## config.mk

```make
export PLATFORM = ihp-sg13g2
export DESIGN_NAME = lsu_ctrl_flat
export DESIGN_NICKNAME = d
export VERILOG_FILES = /design/src/rtl/lsu_ctrl_if.sv /design/src/rtl/lsu_ctrl.sv /design/src/flat_wrapper.sv
export SDC_FILE = /design/constraint.sdc
export NUM_CORES = 1
export LEC_CHECK = 0
export BUFFER_PORTS_ARGS = -buffer_cell sg13g2_buf_4
export CAP_MARGIN = 25
export CORE_UTILIZATION = 53
export DETAILED_ROUTE_END_ITERATION = 8
export MAX_ROUTING_LAYER = Metal4
export PLACE_DENSITY = 0.83
export SETUP_SLACK_MARGIN = 0.5
export SLEW_MARGIN = 20
export SYNTH_ARGS = -nofsm -noshare
export SYNTH_HDL_FRONTEND = slang
export SYNTH_SLANG_ARGS = --single-unit
```

## constraint.sdc

```tcl
create_clock -name clk -period 9.5 [get_ports clk]
set_input_delay 0 -clock clk [delete_from_list [all_inputs] [get_ports clk]]
set_output_delay 0 -clock clk [all_outputs]
set_load 0.1 [all_outputs]
```

## src/rtl/lsu_ctrl_if.sv

```systemverilog
// lsu_ctrl_if: signal bundle between the pipeline, the load/store controller
// and the data bus.
//   pipeline request : req_valid/req_ready, req_write, req_size, req_unsigned,
//                      req_addr, req_wdata, req_page_fault, flush
//   bus request      : dreq_valid, dreq_addr, dreq_size, dreq_strobe, dreq_data
//   bus response     : dresp_addr_ok, dresp_data_ok, dresp_data
//   pipeline response: resp_valid/resp_ready, resp_data, resp_exc, resp_cause,
//                      resp_tval
// modport master: the controller. modport slave: pipeline plus bus environment.
interface lsu_ctrl_if #(
  parameter int DATA_W = 64,
  parameter int ADDR_W = 64
);
  logic                  req_valid;
  logic                  req_ready;
  logic                  req_write;
  logic [1:0]            req_size;
  logic                  req_unsigned;
  logic [ADDR_W-1:0]     req_addr;
  logic [DATA_W-1:0]     req_wdata;
  logic                  req_page_fault;
  logic                  flush;

  logic                  dreq_valid;
  logic [ADDR_W-1:0]     dreq_addr;
  logic [1:0]            dreq_size;
  logic [DATA_W/8-1:0]   dreq_strobe;
  logic [DATA_W-1:0]     dreq_data;
  logic                  dresp_addr_ok;
  logic                  dresp_data_ok;
  logic [DATA_W-1:0]     dresp_data;

  logic                  resp_valid;
  logic                  resp_ready;
  logic [DATA_W-1:0]     resp_data;
  logic                  resp_exc;
  logic [3:0]            resp_cause;
  logic [ADDR_W-1:0]     resp_tval;

  modport master (
    input  req_valid, req_write, req_size, req_unsigned, req_addr, req_wdata,
           req_page_fault, flush, dresp_addr_ok, dresp_data_ok, dresp_data,
           resp_ready,
    output req_ready, dreq_valid, dreq_addr, dreq_size, dreq_strobe, dreq_data,
           resp_valid, resp_data, resp_exc, resp_cause, resp_tval
  );

  modport slave (
    output req_valid, req_write, req_size, req_unsigned, req_addr, req_wdata,
           req_page_fault, flush, dresp_addr_ok, dresp_data_ok, dresp_data,
           resp_ready,
    input  req_ready, dreq_valid, dreq_addr, dreq_size, dreq_strobe, dreq_data,
           resp_valid, resp_data, resp_exc, resp_cause, resp_tval
  );
endinterface

```

## src/rtl/lsu_ctrl.sv

```systemverilog
// lsu_ctrl: registered, handshaked load/store controller for the memory stage.
// Accepts one access from the pipeline, holds the bus request until the
// address is accepted, waits for data, then returns a formatted load result
// (lane select plus sign/zero extension) or a misalign/page-fault exception.
// Ports:
//   clk   - clock
//   reset - asynchronous active-high reset
//   io    - lsu_ctrl_if.master (pipeline request/response and data bus)
// Parameters: DATA_W (32 or 64), ADDR_W.
// Build option: define LSU_MISALIGN_CHECK_EN to raise misalign exceptions
// (cause 4 load, 6 store); when undefined, accesses are forced aligned by
// clearing the address bits below the size, and 8-byte accesses on a 32-bit
// bus are narrowed to 4 bytes.
module lsu_ctrl #(
  parameter int DATA_W = 64,
  parameter int ADDR_W = 64
) (
  input  logic       clk,
  input  logic       reset,
  lsu_ctrl_if.master io
);

  localparam int STRB_W = DATA_W / 8;
  localparam int OFF_W  = $clog2(STRB_W);

  typedef enum logic [1:0] {IDLE, REQ, WAIT, RESP} state_t;

  state_t            state;
  logic              killed;
  logic              op_write;
  logic              op_unsigned;
  logic [1:0]        op_size;
  logic [OFF_W-1:0]  op_off;

  // Request decode (valid while sitting in IDLE).
  logic              accept;
  logic              misalign;
  logic [1:0]        eff_size;
  logic [ADDR_W-1:0] size_mask;
  logic [ADDR_W-1:0] eff_addr;
  logic [OFF_W-1:0]  req_off;
  logic [STRB_W-1:0] strobe_base;
  logic [STRB_W-1:0] st_strobe;
  logic [DATA_W-1:0] st_data;

  // Load formatting (uses the attributes latched at accept).
  logic [DATA_W-1:0] ld_shift;
  logic [DATA_W-1:0] ld_mask;
  logic [DATA_W-1:0] ld_msb;
  logic              ld_neg;
  logic [DATA_W-1:0] ld_data;

  // A flush in the same cycle as a request blocks the accept, so the
  // pipeline never has a just-killed access slip into the bus.
  assign io.req_ready = (state == IDLE) && !reset && !io.flush;
  assign accept       = io.req_ready && io.req_valid;

  // NOTE: every signal written in a combinational block gets a default first,
  // otherwise an unassigned path infers a latch.
  always_comb begin
    eff_size  = io.req_size;
    misalign  = 1'b0;
`ifndef LSU_MISALIGN_CHECK_EN
    if ((DATA_W == 32) && (io.req_size == 2'd3)) eff_size = 2'd2;
`endif
    size_mask = '0;
    case (eff_size)
      2'd1:    size_mask[0]   = 1'b1;
      2'd2:    size_mask[1:0] = 2'b11;
      2'd3:    size_mask[2:0] = 3'b111;
      default: size_mask      = '0;
    endcase
`ifdef LSU_MISALIGN_CHECK_EN
    misalign = (|(io.req_addr & size_mask)) ||
               ((DATA_W == 32) && (io.req_size == 2'd3));
    eff_addr = io.req_addr;
`else
    eff_addr = io.req_addr & ~size_mask;
`endif
    req_off = eff_addr[OFF_W-1:0];

    case (eff_size)
      2'd0:    strobe_base = STRB_W'(8'h01);
      2'd1:    strobe_base = STRB_W'(8'h03);
      2'd2:    strobe_base = STRB_W'(8'h0F);
      default: strobe_base = '1;
    endcase
    st_strobe = strobe_base << req_off;
    st_data   = io.req_wdata << {req_off, 3'b000};
  end

  // Sign bit located via the top bit of the field mask, which keeps the
  // extension logic width-agnostic for both bus widths.
  always_comb begin
    ld_shift = io.dresp_data >> {op_off, 3'b000};
    case (op_size)
      2'd0:    ld_mask = DATA_W'(8'hFF);
      2'd1:    ld_mask = DATA_W'(16'hFFFF);
      2'd2:    ld_mask = DATA_W'(32'hFFFF_FFFF);
      default: ld_mask = '1;
    endcase
    ld_msb  = ld_mask ^ (ld_mask >> 1);
    ld_neg  = !op_unsigned && (|(ld_shift & ld_msb));
    ld_data = (ld_shift & ld_mask) | (ld_neg ? ~ld_mask : '0);
  end

  // NOTE: sequential state uses non-blocking assignments so every register
  // samples pre-edge values regardless of statement order.
  always_ff @(posedge clk or posedge reset) begin
    if (reset) begin
      state          <= IDLE;
      killed         <= 1'b0;
      op_write       <= 1'b0;
      op_unsigned    <= 1'b0;
      op_size        <= 2'd0;
      op_off         <= '0;
      io.dreq_valid  <= 1'b0;
      io.dreq_addr   <= '0;
      io.dreq_size   <= 2'd0;
      io.dreq_strobe <= '0;
      io.dreq_data   <= '0;
      io.resp_valid  <= 1'b0;
      io.resp_data   <= '0;
      io.resp_exc    <= 1'b0;
      io.resp_cause  <= 4'd0;
      io.resp_tval   <= '0;
    end else begin
      case (state)
        IDLE: begin
          if (accept) begin
            op_write    <= io.req_write;
            op_unsigned <= io.req_unsigned;
            op_size     <= eff_size;
            op_off      <= req_off;
            killed      <= 1'b0;
            if (misalign || io.req_page_fault) begin
              // Exceptions skip the bus entirely; misalign outranks page fault.
              state         <= RESP;
              io.resp_valid <= 1'b1;
              io.resp_exc   <= 1'b1;
              io.resp_data  <= '0;
              io.resp_tval  <= io.req_addr;
              if (misalign) io.resp_cause <= io.req_write ? 4'd6 : 4'd4;
              else          io.resp_cause <= io.req_write ? 4'd15 : 4'd13;
            end else begin
              state          <= REQ;
              io.dreq_valid  <= 1'b1;
              io.dreq_addr   <= eff_addr;
              io.dreq_size   <= eff_size;
              io.dreq_strobe <= io.req_write ? st_strobe : '0;
              io.dreq_data   <= io.req_write ? st_data : '0;
            end
          end
        end

        REQ: begin
          // A flush cannot retract the request; it only marks the result dead.
          if (io.flush) killed <= 1'b1;
          if (io.dresp_addr_ok) begin
            io.dreq_valid <= 1'b0;
            if (io.dresp_data_ok) begin
              if (killed || io.flush) begin
                state <= IDLE;
              end else begin
                state         <= RESP;
                io.resp_valid <= 1'b1;
                io.resp_exc   <= 1'b0;
                io.resp_cause <= 4'd0;
                io.resp_tval  <= '0;
                io.resp_data  <= op_write ? '0 : ld_data;
              end
            end else begin
              state <= WAIT;
            end
          end
        end

        WAIT: begin
          if (io.flush) killed <= 1'b1;
          if (io.dresp_data_ok) begin
            if (killed || io.flush) begin
              state <= IDLE;
            end else begin
              state         <= RESP;
              io.resp_valid <= 1'b1;
              io.resp_exc   <= 1'b0;
              io.resp_cause <= 4'd0;
              io.resp_tval  <= '0;
              io.resp_data  <= op_write ? '0 : ld_data;
            end
          end
        end

        RESP: begin
          if (io.resp_ready || io.flush) begin
            state         <= IDLE;
            io.resp_valid <= 1'b0;
          end
        end

        default: state <= IDLE;
      endcase
    end
  end

endmodule

```

## src/flat_wrapper.sv

```systemverilog
// flat-port wrapper written by rule: the top's interface ports become plain ports
module lsu_ctrl_flat 
#(
  parameter int DATA_W = 64,
  parameter int ADDR_W = 64
)
  (clk, reset, io_req_valid, io_req_write, io_req_size, io_req_unsigned, io_req_addr, io_req_wdata, io_req_page_fault, io_flush, io_dresp_addr_ok, io_dresp_data_ok, io_dresp_data, io_resp_ready, io_req_ready, io_dreq_valid, io_dreq_addr, io_dreq_size, io_dreq_strobe, io_dreq_data, io_resp_valid, io_resp_data, io_resp_exc, io_resp_cause, io_resp_tval);
  lsu_ctrl_if #(.DATA_W(DATA_W), .ADDR_W(ADDR_W)) io_i ();
  input  logic clk;
  input  logic reset;
  input wire logic [$bits(io_i.req_valid)-1:0] io_req_valid;
  input wire logic [$bits(io_i.req_write)-1:0] io_req_write;
  input wire logic [$bits(io_i.req_size)-1:0] io_req_size;
  input wire logic [$bits(io_i.req_unsigned)-1:0] io_req_unsigned;
  input wire logic [$bits(io_i.req_addr)-1:0] io_req_addr;
  input wire logic [$bits(io_i.req_wdata)-1:0] io_req_wdata;
  input wire logic [$bits(io_i.req_page_fault)-1:0] io_req_page_fault;
  input wire logic [$bits(io_i.flush)-1:0] io_flush;
  input wire logic [$bits(io_i.dresp_addr_ok)-1:0] io_dresp_addr_ok;
  input wire logic [$bits(io_i.dresp_data_ok)-1:0] io_dresp_data_ok;
  input wire logic [$bits(io_i.dresp_data)-1:0] io_dresp_data;
  input wire logic [$bits(io_i.resp_ready)-1:0] io_resp_ready;
  output wire logic [$bits(io_i.req_ready)-1:0] io_req_ready;
  output wire logic [$bits(io_i.dreq_valid)-1:0] io_dreq_valid;
  output wire logic [$bits(io_i.dreq_addr)-1:0] io_dreq_addr;
  output wire logic [$bits(io_i.dreq_size)-1:0] io_dreq_size;
  output wire logic [$bits(io_i.dreq_strobe)-1:0] io_dreq_strobe;
  output wire logic [$bits(io_i.dreq_data)-1:0] io_dreq_data;
  output wire logic [$bits(io_i.resp_valid)-1:0] io_resp_valid;
  output wire logic [$bits(io_i.resp_data)-1:0] io_resp_data;
  output wire logic [$bits(io_i.resp_exc)-1:0] io_resp_exc;
  output wire logic [$bits(io_i.resp_cause)-1:0] io_resp_cause;
  output wire logic [$bits(io_i.resp_tval)-1:0] io_resp_tval;
  assign io_i.req_valid = io_req_valid;
  assign io_i.req_write = io_req_write;
  assign io_i.req_size = io_req_size;
  assign io_i.req_unsigned = io_req_unsigned;
  assign io_i.req_addr = io_req_addr;
  assign io_i.req_wdata = io_req_wdata;
  assign io_i.req_page_fault = io_req_page_fault;
  assign io_i.flush = io_flush;
  assign io_i.dresp_addr_ok = io_dresp_addr_ok;
  assign io_i.dresp_data_ok = io_dresp_data_ok;
  assign io_i.dresp_data = io_dresp_data;
  assign io_i.resp_ready = io_resp_ready;
  assign io_req_ready = io_i.req_ready;
  assign io_dreq_valid = io_i.dreq_valid;
  assign io_dreq_addr = io_i.dreq_addr;
  assign io_dreq_size = io_i.dreq_size;
  assign io_dreq_strobe = io_i.dreq_strobe;
  assign io_dreq_data = io_i.dreq_data;
  assign io_resp_valid = io_i.resp_valid;
  assign io_resp_data = io_i.resp_data;
  assign io_resp_exc = io_i.resp_exc;
  assign io_resp_cause = io_i.resp_cause;
  assign io_resp_tval = io_i.resp_tval;
  lsu_ctrl #(.DATA_W(DATA_W), .ADDR_W(ADDR_W)) u_core (.clk(clk), .reset(reset), .io(io_i));
endmodule
```

## ihp-sg13g2_excerpts/config.mk

```make
# Excerpt of ihp-sg13g2/config.mk
# The design's config.mk overrides what is set with ?=.
export DONT_USE_CELLS += \
sg13g2_lgcp_1 \
sg13g2_sighold \
sg13g2_slgcp_1 \
sg13g2_dfrbp_2
export IO_PLACER_V ?= Metal2
export IO_PLACER_H ?= Metal3
export MIN_ROUTING_LAYER    ?= Metal2
export MAX_ROUTING_LAYER    ?= Metal5
```

## ihp-sg13g2_excerpts/tech.lef

```lef
# Excerpt of ihp-sg13g2/lef/sg13g2_tech.lef
LAYER Metal2
  TYPE ROUTING ;
  DIRECTION VERTICAL ;
  PITCH 0.48 ;
  WIDTH 0.20 ;
END Metal2
LAYER Metal3
  TYPE ROUTING ;
  DIRECTION HORIZONTAL ;
  PITCH 0.42 ;
  WIDTH 0.20 ;
END Metal3
LAYER Metal4
  TYPE ROUTING ;
  DIRECTION VERTICAL ;
  PITCH 0.48 ;
  WIDTH 0.20 ;
END Metal4
LAYER Metal5
  TYPE ROUTING ;
  DIRECTION HORIZONTAL ;
  PITCH 0.42 ;
  WIDTH 0.20 ;
END Metal5
# Excerpt of ihp-sg13g2/lef/sg13g2_stdcell.lef
SITE CoreSite
  CLASS CORE ;
  SIZE 0.48 BY 3.78 ;
END CoreSite
```

## ihp-sg13g2_excerpts/setRC.tcl

```tcl
# Excerpt of ihp-sg13g2/setRC.tcl
# Resistance in kohm and capacitance in pF, per um of wire. Final timing uses extracted values instead.
set_layer_rc -layer Metal2 -resistance 2.53519E-03 -capacitance 1.69121E-04
set_layer_rc -layer Metal3 -resistance 1.54329E-03 -capacitance 1.82832E-04
set_layer_rc -layer Metal4 -resistance 6.31424E-04 -capacitance 1.66454E-04
set_layer_rc -layer Metal5 -resistance 6.84051E-04 -capacitance 8.57431E-05
set_wire_rc -signal -resistance 2.07259E-03 -capacitance 1.73072E-04
set_wire_rc -clock -resistance 2.48603E-03 -capacitance 1.44812E-04
```

## ihp-sg13g2_excerpts/cells.lib

```liberty
/* Parts of the Liberty data used for synthesis and timing (excerpt, values as in the source). It
   holds, for a selection of cell families, the type with the most total area after synthesis of the
   first run. Some cells of the worst setup path after layout of the first run are included. Delay
   tables are given for some arcs of that path, cut to the rows and columns near its slews and
   loads. Of an arc's conditions, only those that set its delay on the path are kept. Other cells,
   attributes and tables are omitted. */
/* ihp-sg13g2/lib/sg13g2_stdcell_typ_1p20V_25C.lib */
library (sg13g2_stdcell_typ_1p20V_25C) {
  delay_model : table_lookup;
  capacitive_load_unit (1,pf);
  leakage_power_unit : "1pW";
  time_unit : "1ns";
  voltage_unit : "1V";
  nom_temperature : 25;
  nom_voltage : 1.2;
  operating_conditions (sg13g2_stdcell_typ_1p20V_25C) {
    process : 1;
    temperature : 25;
    voltage : 1.2;
  }
  lu_table_template (TIMING_DELAY_7x7ds1) {
    variable_1 : input_net_transition;
    variable_2 : total_output_net_capacitance;
  }
  cell (sg13g2_a22oi_1) {
    area : 10.8486;
    pin (Y) {
      direction : "output";
      function : "!((A1*A2)+(B1*B2))";
      timing () {
        related_pin : "B1";
        timing_sense : negative_unate;
        timing_type : combinational;
        when : "(A1 * !A2)";
        cell_rise (TIMING_DELAY_7x7ds1) {
          index_1 ("0.0186, 0.0966");
          index_2 ("0.001, 0.0234");
          values ( \
            "0.0570122, 0.189285", \
            "0.0875936, 0.225227" \
          );
        }
      }
    }
    pin (A1) {
      direction : "input";
      capacitance : 0.00310361;
    }
    pin (A2) {
      direction : "input";
      capacitance : 0.00309569;
    }
    pin (B1) {
      direction : "input";
      capacitance : 0.00303787;
    }
    pin (B2) {
      direction : "input";
      capacitance : 0.00301539;
    }
  }
  cell (sg13g2_buf_1) {
    area : 7.2576;
    pin (X) {
      direction : "output";
      function : "A";
      timing () {
        related_pin : "A";
        timing_sense : positive_unate;
        timing_type : combinational;
        cell_rise (TIMING_DELAY_7x7ds1) {
          index_1 ("0.0966, 0.174, 0.3294");
          index_2 ("0.0234, 0.039, 0.0648, 0.108");
          values ( \
            "0.149228, 0.192875, 0.26469, 0.385024", \
            "0.170779, 0.214343, 0.286279, 0.406452", \
            "0.202704, 0.246186, 0.317797, 0.437829" \
          );
        }
      }
    }
    pin (A) {
      direction : "input";
      capacitance : 0.00226339;
    }
  }
  cell (sg13g2_dfrbpq_1) {
    area : 48.9888;
    cell_leakage_power : 510.516;
    pin (Q) {
      direction : "output";
      function : "IQ";
      timing () {
        related_pin : "CLK";
        timing_sense : non_unate;
        timing_type : rising_edge;
        cell_rise (TIMING_DELAY_7x7ds1) {
          index_1 ("0.0186, 0.0966");
          index_2 ("0.0234, 0.039");
          values ( \
            "0.221556, 0.264872", \
            "0.259702, 0.303134" \
          );
        }
      }
    }
    pin (CLK) {
      direction : "input";
      capacitance : 0.00276968;
    }
    pin (D) {
      direction : "input";
      capacitance : 0.00141962;
    }
    pin (RESET_B) {
      direction : "input";
      capacitance : 0.00508666;
    }
    ff (IQ,IQN) {
      clear : "RESET_B'";
      clocked_on : "CLK";
      next_state : "D";
    }
  }
  cell (sg13g2_inv_1) {
    area : 5.4432;
    pin (Y) {
      direction : "output";
      function : "!(A)";
      timing () {
        related_pin : "A";
        timing_sense : negative_unate;
        timing_type : combinational;
        cell_fall (TIMING_DELAY_7x7ds1) {
          index_1 ("0.0966, 0.174");
          index_2 ("0.001, 0.0234");
          values ( \
            "0.0396842, 0.11785", \
            "0.0504068, 0.151895" \
          );
        }
      }
    }
    pin (A) {
      direction : "input";
      capacitance : 0.00286745;
    }
  }
  cell (sg13g2_mux2_1) {
    area : 18.144;
    cell_leakage_power : 246.339;
    pin (X) {
      direction : "output";
      function : "(!S*A0)+(S*A1)";
    }
    pin (A0) {
      direction : "input";
      capacitance : 0.00278055;
    }
    pin (A1) {
      direction : "input";
      capacitance : 0.00288461;
    }
    pin (S) {
      direction : "input";
      capacitance : 0.00505031;
    }
  }
  cell (sg13g2_mux4_1) {
    area : 38.1024;
    pin (X) {
      direction : "output";
      function : "(A0*(!S0*!S1))+(A1*(S0*!S1))+(A2*(!S0*S1))+(A3*(S0*S1))";
      timing () {
        related_pin : "S0";
        timing_sense : negative_unate;
        timing_type : combinational;
        when : "(A2 * !A3 * S1)";
        cell_fall (TIMING_DELAY_7x7ds1) {
          index_1 ("0.174, 0.3294, 0.6408");
          index_2 ("0.001, 0.0234, 0.039");
          values ( \
            "0.259685, 0.3404, 0.380296", \
            "0.296848, 0.377372, 0.417106", \
            "0.352369, 0.433161, 0.472763" \
          );
        }
      }
    }
    pin (A0) {
      direction : "input";
      capacitance : 0.0027824;
    }
    pin (A1) {
      direction : "input";
      capacitance : 0.00275974;
    }
    pin (A2) {
      direction : "input";
      capacitance : 0.00278105;
    }
    pin (A3) {
      direction : "input";
      capacitance : 0.00284281;
    }
    pin (S0) {
      direction : "input";
      capacitance : 0.00824878;
    }
    pin (S1) {
      direction : "input";
      capacitance : 0.00501805;
    }
  }
  cell (sg13g2_o21ai_1) {
    area : 9.072;
    cell_leakage_power : 126.64;
    pin (Y) {
      direction : "output";
      function : "!((A1+A2)*B1)";
      timing () {
        related_pin : "B1";
        timing_sense : negative_unate;
        timing_type : combinational;
        when : "(!A1 * A2)";
        cell_fall (TIMING_DELAY_7x7ds1) {
          index_1 ("0.0186, 0.0966, 0.174");
          index_2 ("0.001, 0.0234, 0.039");
          values ( \
            "0.0305325, 0.125421, 0.189685", \
            "0.0513187, 0.164905, 0.230136", \
            "0.0623565, 0.198658, 0.268314" \
          );
        }
      }
    }
    pin (A1) {
      direction : "input";
      capacitance : 0.00337155;
    }
    pin (A2) {
      direction : "input";
      capacitance : 0.0033406;
    }
    pin (B1) {
      direction : "input";
      capacitance : 0.00320963;
    }
  }
}
```

# [Word level (Yosys, flattened, before mapping)]
# Index checks and enable logic that the tools add are counted.
[op_classes] shift=3 n_bitwise=8 mux=54 n_eq_ne=15 n_reduce_logical=26
[op_table] operator="64-bit 2-to-1 mux" count=13
[op_table] operator="64-bit case mux with 3 select lines" count=3
[op_table] operator="64-bit bitwise AND" count=3
[op_table] operator="3-bit NOT with 64-bit output" count=1
[op_table] operator="64-bit NOT" count=1
[op_table] operator="64-bit OR" count=1
[op_table] operator="64-bit OR reduction" count=1
[op_table] operator="64-bit by 6-bit left shift with 64-bit output" count=1
[op_table] operator="64-bit by 6-bit right shift with 64-bit output" count=1
[op_table] operator="64-bit by 63-bit bitwise XOR with 64-bit output" count=1
[op_table] operator="8-bit case mux with 3 select lines" count=1
[op_table] operator="4-bit 2-to-1 mux" count=5
[op_table] operator="1-bit 2-to-1 mux" count=17
[op_table] operator="2-bit 2-to-1 mux" count=8
[op_table] operator="4-bit AND reduction" count=4
[op_table] operator="4-bit case mux with 3 select lines" count=1
[op_table] operator="2-bit == test (second input constant)" count=5
[op_table] operator="8-bit 2-to-1 mux" count=1
[op_table] operator="2-bit != test (second input constant)" count=4
[op_table] operator="2-bit case mux with 4 select lines" count=1
[op_table] operator="8-bit by 3-bit left shift with 8-bit output" count=1
[op_table] operator="2-bit by 1-bit == test with 1-bit output (second input constant)" count=3
[op_table] operator="2-bit zero test" count=3
[op_table] operator="2-bit by 1-bit != test with 1-bit output (second input constant)" count=3
[op_table] operator="13 further kinds" count=23
[totals] ff_bits=283 output_inout_bits=274

# [Logic depth before layout (Yosys ltp)]
# Gate-level depths: netlist of the first run.
[logic_depth] word_depth=13 depth_mapped=10 ltp_nobuf=5

# [Least setup slack after synthesis of the first run]
# Ideal clock, no wire load.
[synth_timing] path_type="in2reg" start="in reset" end="reg u_core.state[0]" setup_time_ns=0.119 arrival_time_ns=5.154 cell_stages=5 path_slack_ns=4.227 n_path_buf=0 t_required_ns=9.381 path_cell_list="inv_1 > nand3b_1 > mux4_1 > a21o_1 > a21o_1"
[synth_between] elab_chain_len=6
[synth_lines] item="start: declaration" line_no="flat_wrapper.sv:10" source="input logic reset;"
[synth_lines] item="1-bit zero test" line_no="lsu_ctrl.sv:55" source="assign io.req_ready = (state == IDLE) && !reset && !io.flush;"
[synth_lines] item="1-bit logical AND (2 in a row)" line_no="lsu_ctrl.sv:55"
[synth_lines] item="1-bit logical AND" line_no="lsu_ctrl.sv:56" source="assign accept = io.req_ready && io.req_valid;"
[synth_lines] item="2-bit by 1-bit != test with 1-bit output (no line)"
[synth_lines] item="4-bit AND reduction (no line)"
[synth_lines] item="end signal: assignment" line_no="lsu_ctrl.sv:111" source="state <= IDLE;"
[synth_lines] item="end signal: assignment" line_no="lsu_ctrl.sv:138" source="state <= RESP;"
[synth_lines] item="end signal: assignment" line_no="lsu_ctrl.sv:146" source="state <= REQ;"
[synth_lines] item="end: declaration" line_no="lsu_ctrl.sv:28" source="state_t state;"
# No other way between the ends.
# A chain may end at the register's enable or synchronous reset.

# [Final worst setup path of the first run]
[layout_timing] start="reg u_core.op_off[0]" end="reg, netlist name u_core.io.resp_data[20]"
[layout_between] elab_chain_len=11 word_cells_on_any_way=12 classes_between="1 x shift; 6 x mux; 3 x bitwise; 2 x reduce/logical"
[layout_lines] item="start: declaration" line_no="lsu_ctrl.sv:33" source="logic [OFF_W-1:0] op_off;"
[layout_lines] item="start signal: assignment" line_no="lsu_ctrl.sv:134" source="op_off <= req_off;"
[layout_lines] item="64-bit by 6-bit right shift with 64-bit output (*)" line_no="lsu_ctrl.sv:95" source="ld_shift = io.dresp_data >> {op_off, 3'b000};"
[layout_lines] item="64-bit bitwise AND" line_no="lsu_ctrl.sv:103" source="ld_neg = !op_unsigned && (|(ld_shift & ld_msb));"
[layout_lines] item="64-bit OR reduction" line_no="lsu_ctrl.sv:103"
[layout_lines] item="1-bit logical AND" line_no="lsu_ctrl.sv:103"
[layout_lines] item="64-bit 2-to-1 mux" line_no="lsu_ctrl.sv:104" source="ld_data = (ld_shift & ld_mask) | (ld_neg ? ~ld_mask : '0);"
[layout_lines] item="64-bit OR (*)" line_no="lsu_ctrl.sv:104"
[layout_lines] item="64-bit 2-to-1 mux (*)" line_no="lsu_ctrl.sv:170, lsu_ctrl.sv:189"
[layout_lines] item="64-bit 2-to-1 mux (*)" line_no="lsu_ctrl.sv:162, lsu_ctrl.sv:181"
[layout_lines] item="64-bit 2-to-1 mux (*)" line_no="lsu_ctrl.sv:161" source="if (io.dresp_data_ok) begin"
[layout_lines] item="64-bit 2-to-1 mux" line_no="lsu_ctrl.sv:159" source="if (io.dresp_addr_ok) begin"
[layout_lines] item="64-bit case mux with 3 select lines (*)" line_no="lsu_ctrl.sv:128" source="case (state)"
# Mark *: on every way between the ends. The rest lies on a longest branch, timed or not. The select of a mux whose other input is x is not followed.

# [The excerpt's cells in the synthesized netlist of the first run]
[synth_cells_by_type] cell="dfrbpq_1" count=281 total_area_um2=13765.9
[synth_cells_by_type] cell="mux2_1" count=149 total_area_um2=2703.5
[synth_cells_by_type] cell="mux4_1" count=55 total_area_um2=2095.6
[synth_cells_by_type] cell="o21ai_1" count=174 total_area_um2=1578.5
[synth_cells_by_type] cell="a22oi_1" count=101 total_area_um2=1095.7
[synth_cells_by_type] cell="inv_1" count=87 total_area_um2=473.6
[synth_cells_by_type] cell="buf_1" count=56 total_area_um2=406.4
[synth_cells_by_type] cell="other types (29)" count=646 total_area_um2=6441.1
[synth_cells_by_type] cell="total" count=1549 total_area_um2=28560.3

# [Cell delays on the worst setup path of the routed design of the first run]
# Extracted parasitics: loads include the wires, and delays are computed at the effective capacitance, not at the whole load.
[layout_launch] path_type="reg2reg" launch_clock_arrival_ns=0.3036
[layout_path_arcs] cell="dfrbpq_1" pins="CLK->Q" edges="rise->rise" input_wire_delay_ns=0.0000 input_transition_ns=0.0256 fanout=5 load_pF=0.0381 arc_delay_ns=0.2656
[layout_path_arcs] cell="buf_1" pins="A->X" edges="rise->rise" input_wire_delay_ns=0.0002 input_transition_ns=0.1593 fanout=8 load_pF=0.0697 arc_delay_ns=0.2953
[layout_path_arcs] cell="buf_1" pins="A->X" edges="rise->rise" input_wire_delay_ns=0.0013 input_transition_ns=0.2875 fanout=7 load_pF=0.0337 arc_delay_ns=0.2224
[layout_path_arcs] cell="buf_1" pins="A->X" edges="rise->rise" input_wire_delay_ns=0.0006 input_transition_ns=0.1439 fanout=8 load_pF=0.0488 arc_delay_ns=0.2329
[layout_path_arcs] cell="buf_1" pins="A->X" edges="rise->rise" input_wire_delay_ns=0.0004 input_transition_ns=0.2034 fanout=6 load_pF=0.0520 arc_delay_ns=0.2565
[layout_path_arcs] cell="buf_1" pins="A->X" edges="rise->rise" input_wire_delay_ns=0.0003 input_transition_ns=0.2168 fanout=8 load_pF=0.1000 arc_delay_ns=0.3914
[layout_path_arcs] cell="mux4_1" pins="S0->X" edges="rise->fall" input_wire_delay_ns=0.0005 input_transition_ns=0.4091 fanout=1 load_pF=0.0098 arc_delay_ns=0.3428
[layout_path_arcs] cell="a22oi_1" pins="B1->Y" edges="fall->rise" input_wire_delay_ns=0.0001 input_transition_ns=0.0648 fanout=1 load_pF=0.0084 arc_delay_ns=0.1201
[layout_path_arcs] cell="inv_1" pins="A->Y" edges="rise->fall" input_wire_delay_ns=0.0001 input_transition_ns=0.1127 fanout=1 load_pF=0.0049 arc_delay_ns=0.0562
[layout_path_arcs] cell="a22oi_1" pins="B2->Y" edges="fall->rise" input_wire_delay_ns=0.0000 input_transition_ns=0.0374 fanout=1 load_pF=0.0042 arc_delay_ns=0.0746
[layout_path_arcs] cell="o21ai_1" pins="B1->Y" edges="rise->fall" input_wire_delay_ns=0.0000 input_transition_ns=0.0956 fanout=1 load_pF=0.0031 arc_delay_ns=0.0618
[layout_capture] arrival_time_ns=2.6266 t_required_ns=9.6780 path_slack_ns=7.0514

==> flow_metrics.env, run 1 <==
export IMPL_timing_slew_headroom_pct=58.8
export IMPL_max_freq_ghz=0.408
export IMPL_dieArea_um2=71400
export IMPL_post_cts_resize_count=0
export IMPL_area_delta_synth_final_pct=35.5
export IMPL_crit_path_max_fanout=8
export IMPL_finalWorstPathRequiredPeriod_ns=2.45
export IMPL_gr_total_overflow=0
export IMPL_drt_pass1_iterations=5
export IMPL_die_w_um=267
export IMPL_io_pins=478
export IMPL_grt_max_degree=9
export IMPL_fanout_violations=0
export IMPL_antenna_found_initial=0
export IMPL_power_w=0.00667
export IMPL_totalWireLength_mm=85.8
export IMPL_reg2reg_depth=10
export IMPL_ir_worst_vdd_mv=7.04
export IMPL_rows=61
export IMPL_root_buffer="buf_8"
export IMPL_setup_viol=0
export IMPL_timing_hold_ws_ns=0.0367
export IMPL_core_um2=53500
export IMPL_final_common_cell="buf_4"
export IMPL_htreeDepth=3
export IMPL_synth_ff_type="dfrbpq_1"
export IMPL_synth_cells=1549
export IMPL_chipHeight_um=267
export IMPL_utilization_pct=72.4
export IMPL_ys_seq_elements=281
export IMPL_fin_crit_sh_pct=25.8
export IMPL_drive_gt1_share_pct=24.4
export IMPL_grtUsageTotal_pct=21.0
export IMPL_yosys_warnings=1
export IMPL_grt_pass1_wl_mm=126
export IMPL_critPathArrivalTime_ns=2.63
export IMPL_fin_tns_setup_ns=0
export IMPL_avgSynthCellArea_um2=18.4
export IMPL_dp_hpwl_mm=67.0
export IMPL_power_density_nw_per_um2=172
export IMPL_layout_common_cells="477 x buf_4, 281 x dfrbpq_1, 213 x nand2_1"
export IMPL_hold_end="u_core.io.resp_data[30]"
export IMPL_holdCritStartpoint="io_dresp_data[62]"
export IMPL_fin_nets=2410
export IMPL_seq_area_frac_synth_pct=48.2
export IMPL_fin_skew_ns=0.0154
export IMPL_port_buffers=477
export IMPL_start_util_pct=53.4
export IMPL_hold_violations=0
export IMPL_ant_nets=0
export IMPL_numCtsBuffers=45
export IMPL_n_antenna_cell=0
export IMPL_clockBufferDepth=3
export IMPL_routabilityCongestion=0.794
export IMPL_nWellTaps=0
export IMPL_rsz0062_at_grt="no"
export IMPL_drc=0
export IMPL_wl_per_cell_um=38.8
export IMPL_synth_distinct_cells=36
export IMPL_rrSetupSlack_ns=7.05
export IMPL_numClockSinks=281
export IMPL_end_kind="register"
export IMPL_critPathLaunchType="register"
export IMPL_postSynthNetCount=1753
export IMPL_path_class="register to register"
export IMPL_drv_cap=0
export IMPL_cts_tree="built"
export IMPL_clk_latency_ns=0.31
export IMPL_postLayoutSetupSlackWorst_ns=7.05
export IMPL_status="completed"
export IMPL_hold_depth=5
export IMPL_p_leak_nw=1320
export IMPL_clk_pin_slew_ns=0.03
export IMPL_dp_slack_ns=7.12
export IMPL_grt_pass1_vias=15500
export IMPL_hold_class="input port to register"
export IMPL_drv_slew=0
export IMPL_worst_pin_slew_ns=1.03
export IMPL_drt_iter0_markers=1259
export IMPL_netlist_area_um2=28600
export IMPL_num_vias=15700
export IMPL_reg2reg_from="u_core.op_off[0]"
export IMPL_crit_required_ns=9.68
export IMPL_timing_rr_end="u_core.io.resp_data[20]"
export IMPL_viasPerCell=7.08
-- metal layers --
metal   vias up  GRT usage, %  wire, um  share of wire (%)
Metal1     7144             -         -                  -
Metal2     7570          39.2     42900                 50
Metal3      937          22.7     36700                 43
Metal4        0         0.750      6190                7.2
Metal5        -             -         0                  0
-- state kept, by name (all words and copies together), names as in the netlist --
name                   cells
u_core.io.resp_tval       64
u_core.killed              1
u_core.io.dreq_addr       64
u_core.io.dreq_strobe      8
u_core.io.dreq_size        2
u_core.io.resp_valid       1
u_core.io.resp_cause       2
u_core.op_write            1
u_core.op_unsigned         1
u_core.io.dreq_valid       1
u_core.io.resp_exc         1
u_core.io.dreq_data       64
u_core.io.resp_data       64
u_core.state               2
u_core.op_off              3
u_core.op_size             2
-- worst max path at each step --
stage	startpoint	cells after the start	endpoint
5_1_grt	u_core.op_off[0]	10	u_core.io.resp_data[9]
3_3_place_gp	u_core.op_off[0]	10	u_core.io.resp_data[20]
4_1_cts	u_core.op_off[0]	10	u_core.io.resp_data[9]
6_report	u_core.op_off[0]	10	u_core.io.resp_data[20]
2_1_floorplan	reset	5	u_core.state[0]
3_5_place_dp	u_core.op_off[0]	10	u_core.io.resp_data[9]
-- synthesized netlist by cell type, drive strengths merged (10+ instances only) --
library cell | n | share of area [%]
or2 | 10 | 0.32
mux2 | 149 | 9.5
inv | 90 | 1.7
a21o | 19 | 0.84
nand2 | 214 | 5.5
dfrbpq | 281 | 48
and2 | 41 | 1.3
a22oi | 101 | 3.8
o21ai | 174 | 5.5
nor2b | 14 | 0.44
buf | 173 | 6.8
nor2 | 21 | 0.56
a221oi | 65 | 3.3
a21oi | 88 | 2.8
mux4 | 55 | 7.3
nand2b | 18 | 0.57
-- per-stage QoR --
stage,instance area (um^2),cells
final,38700,2210
after floorplan,28600,1549
after CTS,38700,2210
after detailed placement,35100,2063
after global placement,35100,2063
after global routing,38700,2210
-- critical path: stages, from the launching register on --
cell	delay, ns
dfrbpq_1	0.27
buf_1	0.30
buf_1	0.22
buf_1	0.23
buf_1	0.26
buf_1	0.39
mux4_1	0.34
a22oi_1	0.12
inv_1	0.06
a22oi_1	0.07
o21ai_1	0.06
-- layout make-up --
type | instances | area (um^2)
timing repair buffer | 783 | 10000
inverter | 90 | 495
sequential | 281 | 13800
multi-input combinational | 1005 | 12300
clock buffer | 50 | 2070
fill | 2139 | 14800
clock inverter | 1 | 5.44
-- logic make-up (layout without fill, tap and decap cells) --
| family | Yosys count | after routing | share of synthesized area (%) |
|---|---|---|---|
| AO/OA/AOI/OAI | 447 | 447 | 16.3 |
| XOR/XNOR | 1 | 1 | 0.0508 |
| buffers and inverters | 263 | 924 | 8.58 |
| flip-flops | 281 | 281 | 48.2 |
| multiplexers | 204 | 204 | 16.8 |
| AND/OR/NAND/NOR | 353 | 353 | 10.0 |
-- timing repair --
action                                 in CTS  in global routing
setup buffers                               0                  0
endpoints found under the hold margin     160                  0
hold buffers                               96                  0
-- power by group --
group	total, W	internal (W)	switching [W]
clock	0.00106	0.000694	0.000367
combinational	0.00314	0.000927	0.00222
sequential	0.00246	0.00224	0.000223
(Power assumes the default switching activity.)
==> inputs of run 2 (changes only) <==
CORE_UTILIZATION = 49   (was 53)
PLACE_DENSITY = 0.81   (was 0.83)
clock period = 2.2 ns   (was 9.5 ns; I/O delays follow)
==> flow_metrics.env, run 2 (synthesis results as in run 1) <==
export IMPL_critPathArrivalTime_ns=1.81
export IMPL_nWellTaps=0
export IMPL_fanout_violations=0
export IMPL_start_util_pct=49.8
export IMPL_chipHeight_um=276
export IMPL_antenna_found_initial=0
export IMPL_ir_worst_vdd_mv=62.2
export IMPL_drive_gt1_share_pct=25.4
export IMPL_max_freq_ghz=0.608
export IMPL_fin_nets=2446
export IMPL_die_w_um=276
export IMPL_cts_tree="built"
export IMPL_numCtsBuffers=45
export IMPL_grt_max_degree=9
export IMPL_p_leak_nw=1540
export IMPL_end_kind="register"
export IMPL_clk_pin_slew_ns=0.03
export IMPL_n_antenna_cell=0
export IMPL_drt_pass1_iterations=5
export IMPL_wl_per_cell_um=37.8
export IMPL_clk_latency_ns=0.31
export IMPL_clockBufferDepth=3
export IMPL_drc=0
export IMPL_fin_tns_setup_ns=0
export IMPL_root_buffer="buf_8"
export IMPL_final_common_cell="buf_4"
export IMPL_io_pins=478
export IMPL_dieArea_um2=76400
export IMPL_critPathLaunchType="input port"
export IMPL_status="completed"
export IMPL_setup_viol=0
export IMPL_routabilityCongestion=0.782
export IMPL_gr_total_overflow=0
export IMPL_viasPerCell=6.89
export IMPL_drt_iter0_markers=1175
export IMPL_power_w=0.0288
export IMPL_htreeDepth=3
export IMPL_area_delta_synth_final_pct=36.8
export IMPL_grt_pass1_wl_mm=123
export IMPL_layout_common_cells="478 x buf_4, 281 x dfrbpq_1, 220 x buf_1"
export IMPL_port_buffers=477
export IMPL_drv_cap=0
export IMPL_crit_path_max_fanout=8
export IMPL_num_vias=15500
export IMPL_power_density_nw_per_um2=737
export IMPL_top_layer_used="Metal4"
export IMPL_rows=63
export IMPL_dp_hpwl_mm=67.4
export IMPL_fin_crit_sh_pct=74.8
export IMPL_postLayoutSetupSlackWorst_ns=0.554
export IMPL_dp_slack_ns=0.456
export IMPL_metal2_length_mm=44.2
export IMPL_hold_violations=0
export IMPL_grtUsageTotal_pct=19.4
export IMPL_core_um2=57400
export IMPL_worst_pin_slew_ns=0.622
export IMPL_timing_slew_headroom_pct=75.2
export IMPL_fin_skew_ns=0.00899
export IMPL_numClockSinks=281
export IMPL_wl_metal3_mm=36.3
export IMPL_rsz0062_at_grt="yes"
export IMPL_totalWireLength_mm=84.8
export IMPL_hold_class="input port to register"
export IMPL_path_class="input port to register"
export IMPL_crit_required_ns=2.36
export IMPL_grt_pass1_vias=15500
export IMPL_fillers=2449
export IMPL_finalWorstPathRequiredPeriod_ns=1.65
export IMPL_wl_metal4_mm=4.33
export IMPL_drv_slew=0
export IMPL_ant_nets=0
## run 2: cell types whose count changed in the layout (fill, tap and decap cells not counted), sizes merged
cell	before	now
buf	737	773
## run 2: through the flow
stage / std cells / utilization [%] / hold WS [ns] / cell area, um^2
floorplan: 1549 / - / 0.0956 / 28600
global placement: 2083 / 61.4 / 0.163 / 35200
detailed placement: 2083 / 61.4 / 0.168 / 35200
CTS: 2230 / 67.7 / 0.000113 / 38900
global route: 2246 / 68.1 / 0.00573 / 39100
finish: 2246 / 68.1 / 0.0265 / 39100
## run 2: final timing paths
path / startpoint / end / slack (ns) / cells past startpoint
setup reg to reg: u_core.op_off[1] / u_core.io.resp_data[10] / 0.56 / 8
hold / removal: io_req_wdata[18] / u_core.io.dreq_data[34] / 0.03 / 4
hold reg to reg: u_core.io.dreq_data[49] / u_core.io.dreq_data[49] / 0.29 / 2
min in group asynchronous: reset / u_core.io.dreq_data[15] / 0.06 / 3
setup / recovery: io_req_size[1] / u_core.io.dreq_data[42] / 0.55 / 8
max in group asynchronous: reset / u_core.io.resp_tval[42] / 1.29 / 6
## run 2: per-layer routing
layer	up-vias	track usage, %
Metal1	7217	-
Metal4	0	0.446
Metal2	7574	36.2
Metal3	688	21.1
Metal5	-	-
## run 2: layout make-up
cell class              count  area (um^2)  area share (%)
multi-input cells        1005        12400            31.7
clock inverters             1         5.44          0.0139
flip-flops and latches    281        13800            35.2
clock buffers              50         2070            5.30
repair buffers            819        10300            26.5
inverters                  90          508            1.30
## run 2: worst max-delay path: stages
cell and delay [ns]:
dlygate4sd3_1 0.37, buf_4 0.09, buf_1 0.14, nand2_1 0.08
nand2_1 0.24, nor3_1 0.57, a22oi_1 0.19, o21ai_1 0.12
## run 2: power breakdown
group,internal [W],switching [W]
Combinational,0.00405,0.00958
Clock,0.00300,0.00157
Sequential,0.00966,0.000938
## run 2: timing repair
| action | in CTS | in global routing |
|---|---|---|
| setup endpoints to repair | 13 | 115 |
| gates resized for setup | 1 | 20 |
| endpoints found under the hold margin | 157 | 1 |
| hold buffers | 95 | 1 |
| pin swaps | 2 | 7 |
| setup buffers | 1 | 15 |
